[config.mk]
export PLATFORM = asap7
export DESIGN_NAME = spwm_gate_driver
export DESIGN_NICKNAME = d
export VERILOG_FILES = /design/src/rtl/spwm_gate_driver.sv
export SDC_FILE = /design/constraint.sdc
export NUM_CORES = 1
export LEC_CHECK = 0
export BUFFER_PORTS_ARGS = -buffer_cell BUFx4_ASAP7_75t_R
export CORE_ASPECT_RATIO = 1.5
export CORE_UTILIZATION = 62
export CORNER = TC
export CTS_CLUSTER_SIZE = 24
export DETAILED_ROUTE_END_ITERATION = 10
export MAX_ROUTING_LAYER = M5
export PLACE_DENSITY = 0.87
export SYNTH_ARGS = -nofsm -noshare
export SYNTH_HDL_FRONTEND = slang
export SYNTH_SLANG_ARGS = --single-unit
[constraint.sdc]
# times in ps, capacitances in fF
create_clock -name clk -period 570 [get_ports clk]
set_input_delay 57 -clock clk [delete_from_list [all_inputs] [get_ports clk]]
set_output_delay 57 -clock clk [all_outputs]
set_load 10 [all_outputs]
[src/rtl/spwm_gate_driver.sv]
// SPWM gate driver: folds the upstream sawtooth into a triangle carrier,
// double-buffers the sine reference, compares, and drives a complementary
// gate pair with dead-time insertion.
//
// Reference handshake: a sample transfers on any clk edge where
// ref_valid && ref_ready; ref_ready is high exactly when the shadow register
// is empty, and a producer holding ref_valid while ref_ready is low keeps its
// sample until the transfer edge.
module spwm_gate_driver #(
    parameter int WIDTH   = 8,
    parameter int CNT_MAX = 255,
    parameter int DEAD    = 4,
    parameter int DTW     = 4
) (
    input  logic             clk,
    input  logic             rst,
    input  logic             rst_syn,
    input  logic             en,
    input  logic             e,
    input  logic             carry,
    input  logic [WIDTH-1:0] cnt,
    input  logic [WIDTH-1:0] ref_data,
    input  logic             ref_valid,
    output logic             ref_ready,
    output logic             sample_req,
    output logic             dir,
    output logic             gate_h,
    output logic             gate_l,
    output logic [2:0]       fsm_state
);

    typedef enum logic [2:0] {
        SAFE    = 3'd0,
        DT_H    = 3'd1,
        HIGH_ON = 3'd2,
        DT_L    = 3'd3,
        LOW_ON  = 3'd4
    } state_t;

    localparam logic [WIDTH-1:0] CMAX    = WIDTH'(CNT_MAX);
    localparam logic [DTW-1:0]   DT_LOAD = DTW'(DEAD - 1);

    logic [WIDTH-1:0] carrier;
    logic             valley;
    logic             pending;
    logic [WIDTH-1:0] shadow;
    logic [WIDTH-1:0] ref_active;
    logic             pwm_cmp;
    state_t           state;
    logic [DTW-1:0]   dt_cnt;
    logic             from_safe;

    // e only acts through carry and the upstream cnt; kept for interface symmetry
    logic             unused_e;
    assign unused_e = e;

    // Triangle carrier: mirror the sawtooth on the down ramp
    assign carrier   = dir ? (CMAX - cnt) : cnt;
    assign valley    = carry & dir;
    assign ref_ready = ~pending;
    assign gate_h    = (state == HIGH_ON);
    assign gate_l    = (state == LOW_ON);
    assign fsm_state = state;

    // Carrier direction and valley sample request
    always_ff @(posedge clk or negedge rst) begin
        if (!rst) begin
            dir        <= 1'b0;
            sample_req <= 1'b0;
        end else if (rst_syn) begin
            dir        <= 1'b0;
            sample_req <= 1'b0;
        end else begin
            sample_req <= valley;
            if (carry) dir <= ~dir;
        end
    end

    // Shadow/active reference double buffer; active only updates at a valley
    always_ff @(posedge clk or negedge rst) begin
        if (!rst) begin
            pending    <= 1'b0;
            shadow     <= '0;
            ref_active <= '0;
        end else if (rst_syn) begin
            pending    <= 1'b0;
            shadow     <= '0;
            ref_active <= '0;
        end else if (valley && pending) begin
            ref_active <= shadow;
            pending    <= 1'b0;
        end else if (ref_valid && !pending) begin
            shadow  <= ref_data;
            pending <= 1'b1;
        end
    end

    // Registered compare of reference against the carrier
    always_ff @(posedge clk or negedge rst) begin
        if (!rst) begin
            pwm_cmp <= 1'b0;
        end else if (rst_syn) begin
            pwm_cmp <= 1'b0;
        end else begin
            pwm_cmp <= (ref_active > carrier);
        end
    end

    // Dead-time FSM; gates are decoded straight from the state register
    always_ff @(posedge clk or negedge rst) begin
        if (!rst) begin
            state     <= SAFE;
            dt_cnt    <= '0;
            from_safe <= 1'b0;
        end else if (rst_syn) begin
            state     <= SAFE;
            dt_cnt    <= '0;
            from_safe <= 1'b0;
        end else if (!en) begin
            state     <= SAFE;
            from_safe <= 1'b0;
        end else begin
            case (state)
                SAFE: begin
                    dt_cnt <= DT_LOAD;
                    if (pwm_cmp) begin
                        state     <= DT_H;
                        from_safe <= 1'b0;
                    end else begin
                        state     <= DT_L;
                        from_safe <= 1'b1;
                    end
                end
                DT_H: begin
                    if (!pwm_cmp)            state  <= LOW_ON;
                    else if (dt_cnt == '0)   state  <= HIGH_ON;
                    else                     dt_cnt <= dt_cnt - 1'b1;
                end
                HIGH_ON: begin
                    if (!pwm_cmp) begin
                        state     <= DT_L;
                        dt_cnt    <= DT_LOAD;
                        from_safe <= 1'b0;
                    end
                end
                DT_L: begin
                    if (pwm_cmp) begin
                        // Low side never conducted after SAFE, so a completed
                        // dead time may hand straight over to the high side
                        if (from_safe && dt_cnt == '0) begin
                            state <= HIGH_ON;
                        end else begin
                            state  <= DT_H;
                            dt_cnt <= DT_LOAD;
                        end
                    end else if (dt_cnt == '0) begin
                        state <= LOW_ON;
                    end else begin
                        dt_cnt <= dt_cnt - 1'b1;
                    end
                end
                LOW_ON: begin
                    if (pwm_cmp) begin
                        state  <= DT_H;
                        dt_cnt <= DT_LOAD;
                    end
                end
                default: state <= SAFE;
            endcase
        end
    end

endmodule

==> results of run 1 <==
-- power by group through the flow --
stage                     Combinational, W   Clock, W  Sequential [W]
after floorplan                  0.0000299          0       0.0000449
after global placement           0.0000353          0       0.0000466
after detailed placement         0.0000359          0       0.0000468
after CTS                        0.0000360  0.0000284       0.0000454
after global routing             0.0000376  0.0000298       0.0000457
final                            0.0000361  0.0000277       0.0000453
-- state kept, by name, summed over array words and instances (netlist names) --
name / cells
pwm_cmp: 1
dir: 1
from_safe: 1
dt_cnt: 4
ref_active: 8
sample_req: 1
fsm_state: 3
pending: 1
shadow: 8
-- layer usage --
metal / GRT usage / up-vias / wire length, um
M1: - / 719 / -
M7: - / - / 0
M5: 0.0300 / 0 / 15
M2: 0.175 / 993 / 146
M4: 0.0171 / 21 / 45
M6: - / 0 / 0
M3: 0.155 / 133 / 226
-- worst register-to-register path: cells and delay by family (launching register included) --
family / cells / stage delay [ps]
XOR/XNOR: 1 / 50
flip-flops: 1 / 131
AND/OR/NAND/NOR: 1 / 38
AO/OA/AOI/OAI: 3 / 84
-- through the flow --
step	worst slack (ps)	instance area, um2
after floorplan	303	27.9
after CTS	244	31.9
after global placement	263	31.5
after detailed placement	260	31.5
final	244	31.9
after global routing	232	31.9
-- worst max-delay path by stage --
stage	startpoint	end
2_1_floorplan	pending$_DFFE_PN0P_	shadow[5]$_DFFE_PN0P_
3_3_place_gp	dir$_DFFE_PN0P_	pwm_cmp$_DFF_PN0_
3_5_place_dp	dir$_DFFE_PN0P_	pwm_cmp$_DFF_PN0_
4_1_cts	dir$_DFFE_PN0P_	dir
5_1_grt	dir$_DFFE_PN0P_	dir
6_report	dir$_DFFE_PN0P_	dir
-- kinds of logic (layout without fill, tap and decap cells) --
logic type / after synthesis / in the layout / share of synthesized area
AOI/OAI and AO/OA: 57 / 57 / 0.261
xor gates and xnor gates: 14 / 14 / 0.0852
adders and majority gates: 1 / 1 / 0.00492
buffers and inverters: 35 / 57 / 0.0781
DFF: 28 / 28 / 0.398
other: 1 / 28 / 0.00164
and+or+nand+nor: 50 / 50 / 0.171
-- final cells by class --
type                       instances  area [um2]
multi-input combinational        122        13.9
sequential                        28        10.6
fill                             208        9.54
timing repair buffer              29        2.96
tap                               58        1.69
tie                               28        1.22
inverter                          24        1.08
clock buffer                       4       0.394
-- layout by cell type, fill, tap and decap left out --
master        n
BUFx4        29
OR3x1         5
OR4x1         1
MAJx2         1
AOI221x1      1
AND5x1        1
OAI21x1       6
AND2x2        3
NOR2x1        7
AO31x2        1
TIEHIx1      28
OA22x2        2
AND4x2        1
AO32x1        3
XNOR2x1       2
AND3x2        1
AND4x1        2
OA211x2      25
NAND3x1       1
OA21x2        3
AO221x1       3
BUFx8         1
XOR2x2        7
AOI21x1       3
NAND2x1      21
AND3x1        7
DFFASRHQNx1  28
AO21x1        5
BUFx2         3
INVx2         2
INVx1        22
OAI22x1       1
XNOR2x2       5
AOI22x1       3
AO221x2       1
==> out/summary.txt, run 1 <==
final hold violations: 0
share of layout cells above drive strength 1: 0.362
Initial Util: 0.644
core area: 41.4 um2
drt pass-1 iters: 2
Pwr Density: 3420 mW/mm2
Sw Share: 0.366
Power Total: 0.000109 W
Worst R2R End: pwm_cmp$_DFF_PN0_
Worst R2R Path Depth: 5
Comb power frac: 0.331
vias post-DR: 1,866
sequential share of the synthesized area: 0.398
Max Fanout on Critical Path: 15
top cell type by total area after synthesis: DFFASRHQNx1
CP Data Arrival Time: 269 ps
latest clock arrival within the worst-skew pair: 51 ps
Critical Path Start Type: register
Static Leakage: 21.9 nW
reg2reg setup slack: 251 ps
antenna diode count: 0
CP Depth: 2
WL per Instance: 1.48 um
Slew HR: 0.505
root buffer cell: BUFx2
CTS tree: done
Max Fclk: 3060 MHz
FP Rows: 29
post-CTS setup buffer count: 0
period utilisation layout: 0.572
CP endpoint kind: output pin
grt ovf: 0
Worst-Margin Slew: 158 ps
commonest cells in the synthesized netlist: DFFASRHQNx1 (28), OA211x2 (25), INVx1 (22), NAND2x1 (21)
RSZ-0062 raised after global routing: no
Max Clock Skew: 4.59 ps
die outline height: 10.0 um
post-DP HPWL: 327 um
reg2reg start: dir$_DFFE_PN0P_
CTS buffer count: 3
Yosys warnings: 1
Min-Delay Path Class: primary input to asynchronous set/reset pin
GRT Total Usage: 0.100
final setup TNS: 0 ps
die width: 7.36 um
Sequential Power Share: 0.415
Crit-path slowest cell: DFFASRHQNx1
CP Data Required Time: 513 ps
Crit Path Category: register to output pin
#FFs+latches synth: 28
FFs w/ async S/R, synth: 1.00
count leader, synth: DFFASRHQNx1
Via density: 6.37
Post-Syn Instances: 186
CTS resizes: 0
H-tree levels: 1
ys flop type: DFFASRHQNx1
DR iter-0 viols: 42
IO Port Bufs: 29
CP peak stage delay: 131 ps
status: finished clean
# DRC: 0
Finished Layout Cells: 293
Layout Utilization: 0.770
clock sink count: 28
first-pass GRT wire length: 747 um
Peak supply drop: 0.00153 V
CP Buf/Inv Count: 2
Netlist cell types: 35
crit-path cells: INVx2 -> BUFx4
clock-pin slew on the worst setup and hold paths: 44 ps
Total Wirelength: 435 um
hold_buf cts: 0
nets: 259
# setup viols final: 0
post-synth top area share: 0.398
Final min period: 326 ps
Pint: 0.0000691 W
family with the most delay on the worst path: flip-flops
die area: 73.8 um2
pin count of the biggest net entering global routing: 29
P_sw: 0.0000400 W
clock buffer depth: 2
hold slack final: 6.36 ps
max-slew violations: 0
top post-synthesis cells by area: DFFASRHQNx1 (40%), OA211x2 (11%), NAND2x1 (6.9%)
DRT antenna net count: 0
via count of the first global-routing pass: 1,745
Max-Cap Viols: 0
routability congestion estimate: 0.558
Area Overhead vs Synth: 19.6%
clock power share: 0.254
dpl cells: 289
Syn Area/Cell: 0.143 um2
synthesized area: 26.7 um2
num ports: 31
Power figures use the tool's default switching activity.
==> inputs of run 2 (changes only) <==
--- a/config.mk
+++ b/config.mk
@@ -5,14 +5,15 @@
 export SDC_FILE = /design/constraint.sdc
 export NUM_CORES = 1
 export LEC_CHECK = 0
+export ABC_AREA = 1
 export BUFFER_PORTS_ARGS = -buffer_cell BUFx4_ASAP7_75t_R
 export CORE_ASPECT_RATIO = 1.5
-export CORE_UTILIZATION = 62
+export CORE_UTILIZATION = 52
 export CORNER = TC
 export CTS_CLUSTER_SIZE = 24
 export DETAILED_ROUTE_END_ITERATION = 10
 export MAX_ROUTING_LAYER = M5
-export PLACE_DENSITY = 0.87
+export PLACE_DENSITY = 0.78
 export SYNTH_ARGS = -nofsm -noshare
 export SYNTH_HDL_FRONTEND = slang
 export SYNTH_SLANG_ARGS = --single-unit
==> constraint.sdc (replaced) <==
# times in ps, capacitances in fF
create_clock -name clk -period 273 [get_ports clk]
set_input_delay 27.3 -clock clk [delete_from_list [all_inputs] [get_ports clk]]
set_output_delay 27.3 -clock clk [all_outputs]
set_load 10 [all_outputs]
==> run 2 against run 1 <==
- clock skew up 1.2 ps
- combinational power grew to 2.7 times the previous value
- via count increased by 4.8%
- die area up 22%
- critical path depth up 3
- synthesized area rose by 8.6%
- non-clock buffer count up 25
- sequential share of layout area is 4.5 points lower
- final cell count rose by 24%
- synthesized cell count is 17% higher
- highest routed layer unchanged
==> out/summary.txt, run 2 <==
Syn Area/Cell: 0.134 um2
core area: 53.9 um2
CP Data Required Time: 246 ps
clock power share: 0.242
M4 wire length: 22 um
top post-synthesis cells by area: DFFASRHQNx1 (37%), XOR2x2 (7.8%), NAND2x1 (6.0%)
Max Fanout on Critical Path: 3
most frequent cells in the layout: INVx1 (34), BUFx4 (29), DFFASRHQNx1 (28), TIEHIx1 (28), NAND2x1 (20)
Routed M2 length: 157 um
Regs by FF count: ref_active: 8 flops, shadow: 8 flops, dt_cnt: 4 flops
post-DP HPWL: 383 um
root buffer cell: BUFx2
synthesized area: 29.0 um2
post-synth top area share: 0.366
ys flop type: DFFASRHQNx1
Slew HR: 0.618
die area: 90.2 um2
share of layout cells above drive strength 1: 0.350
final hold violations: 0
final setup TNS: 0 ps
clock-pin slew on the worst setup and hold paths: 43 ps
antenna diode count: 0
GRT Total Usage: 0.0902
FP Rows: 33
num ports: 31
sequential share of the synthesized area: 0.366
Netlist cell types: 27
Static Leakage: 26.9 nW
worst slack at placement: 17.0 ps
# DRC: 0
commonest cells in the synthesized netlist: INVx1 (34), DFFASRHQNx1 (28), NAND2x1 (20), AO21x1 (18), NOR2x1 (18)
clock buffer depth: 2
hold slack final: 5.19 ps
Comb power frac: 0.412
Critical Path Start Type: register
count leader, synth: INVx1
M3 WL post-DR: 268 um
grt ovf: 0
nets: 321
period utilisation layout: 0.970
latest clock arrival within the worst-skew pair: 51 ps
Power Total: 0.000241 W
Max Fclk: 3780 MHz
Crit Path Category: register to output pin
Initial Util: 0.538
uppermost routed layer: M5
Area after DPL: 35.2 um2
Pwr Density: 6530 mW/mm2
Worst-Margin Slew: 122 ps
IO Port Bufs: 29
clock sink count: 28
# setup viols final: 0
RSZ-0062 raised after global routing: no
Sequential Area: 10.6 um2
DR iter-0 viols: 6
routability congestion estimate: 0.559
Max-Cap Viols: 0
Min-Delay Path Class: primary input to register
CP Data Arrival Time: 237 ps
Total Wirelength: 470 um
first-pass GRT wire length: 814 um
vias post-DR: 1,955
max-slew violations: 0
die width: 8.09 um
CTS buffer count: 3
final worst slack: 8.28 ps
Peak supply drop: 0.00239 V
P_sw: 0.0000937 W
FILL cells: 322
CTS tree: done
Final min period: 265 ps
most common cell after layout, fill and taps aside: INVx1
FFs w/ async S/R, synth: 1.00
H-tree levels: 1
Sequential Power Share: 0.346
via count of the first global-routing pass: 1,966
status: finished clean
DRT antenna net count: 0
Via density: 5.39
Multi-input gate area: 15.8 um2
WL per Instance: 1.29 um
#FFs+latches synth: 28
top cell type by total area after synthesis: DFFASRHQNx1
Yosys warnings: 1
Post-Syn Instances: 217
post-route cell area: 36.9 um2
drt pass-1 iters: 2
die outline height: 11.1 um
Sw Share: 0.390
CP endpoint kind: output pin
Pint: 0.000147 W
Max Clock Skew: 5.79 ps
Area Overhead vs Synth: 27.3%
pin count of the biggest net entering global routing: 29
==> run 2: area by class of cell <==
| class | instances | share of cell area |
|---|---|---|
| clock buffers | 4 | 0.0107 |
| inverters | 39 | 0.0498 |
| multi-input cells | 144 | 0.430 |
| flip-flops and latches | 28 | 0.288 |
| well taps | 66 | 0.0522 |
| tie cells | 28 | 0.0332 |
| repair buffers | 54 | 0.136 |
==> run 2: path summary, 6_finish.rpt <==
| path | to | slack [ps] | cells past startpoint | from |
|---|---|---|---|---|
| max | gate_h | 8 | 5 | fsm_state[2]$_DFFE_PN0P_ |
| min | sample_req$_DFF_PN0_ | 5 | 3 | carry |
| max reg2reg | dt_cnt[2]$_DFFE_PN0P_ | 16 | 9 | dt_cnt[1]$_DFFE_PN0P_ |
| min reg2reg | shadow[7]$_DFFE_PN0P_ | 67 | 2 | shadow[7]$_DFFE_PN0P_ |
| max in group asynchronous | fsm_state[2]$_DFFE_PN0P_ | 215 | 3 | rst |
| min in group asynchronous | ref_active[1]$_DFFE_PN0P_ | 25 | 3 | rst |
==> run 2: stage by stage <==
step / instances / util
2_1_floorplan: 244 / -
3_3_place_gp: 344 / 0.654
3_5_place_dp: 344 / 0.654
4_1_cts: 363 / 0.683
5_1_grt: 363 / 0.684
6_report: 363 / 0.684
==> run 2: power groups by stage <==
stage	combinational, W	sequential [W]	clock, W
2_1_floorplan	0.0000728	0.0000877	0
5_1_grt	0.000104	0.0000836	0.0000617
4_1_cts	0.0000993	0.0000833	0.0000591
3_5_place_dp	0.0000936	0.0000871	0
3_3_place_gp	0.0000933	0.0000870	0
6_report	0.0000991	0.0000833	0.0000582
==> run 2: cells by family after synthesis <==
group / count (synthesis) / share of synthesized area
XOR/XNOR: 17 / 0.0951
flip-flops: 28 / 0.366
AO/OA/AOI/OAI: 54 / 0.200
buffers and inverters: 44 / 0.0871
other: 1 / 0.00151
AND/OR/NAND/NOR: 73 / 0.250
==> run 2: worst max-delay path: stages, from the launching register on <==
cell and delay (ps):
DFFASRHQNx1 75, AND2x2 32, NAND2x2 13, BUFx3 22, INVx1 8, BUFx4 35
==> run 2: layer usage <==
metal | track usage | vias to the layer above
M1 | - | 814
M2 | 0.123 | 1052
M3 | 0.170 | 70
M4 | 0.0118 | 19
M5 | 0.0266 | 0
M6 | - | 0
M7 | - | -
==> run 2: what timing repair did <==
action                                 4_1_cts  5_1_grt
pin swaps                                    0        0
hold buffers                                12        0
setup endpoints to repair                    1        1
gates resized for setup                      0        1
setup buffers                                3        0
endpoints found under the hold margin       40        0
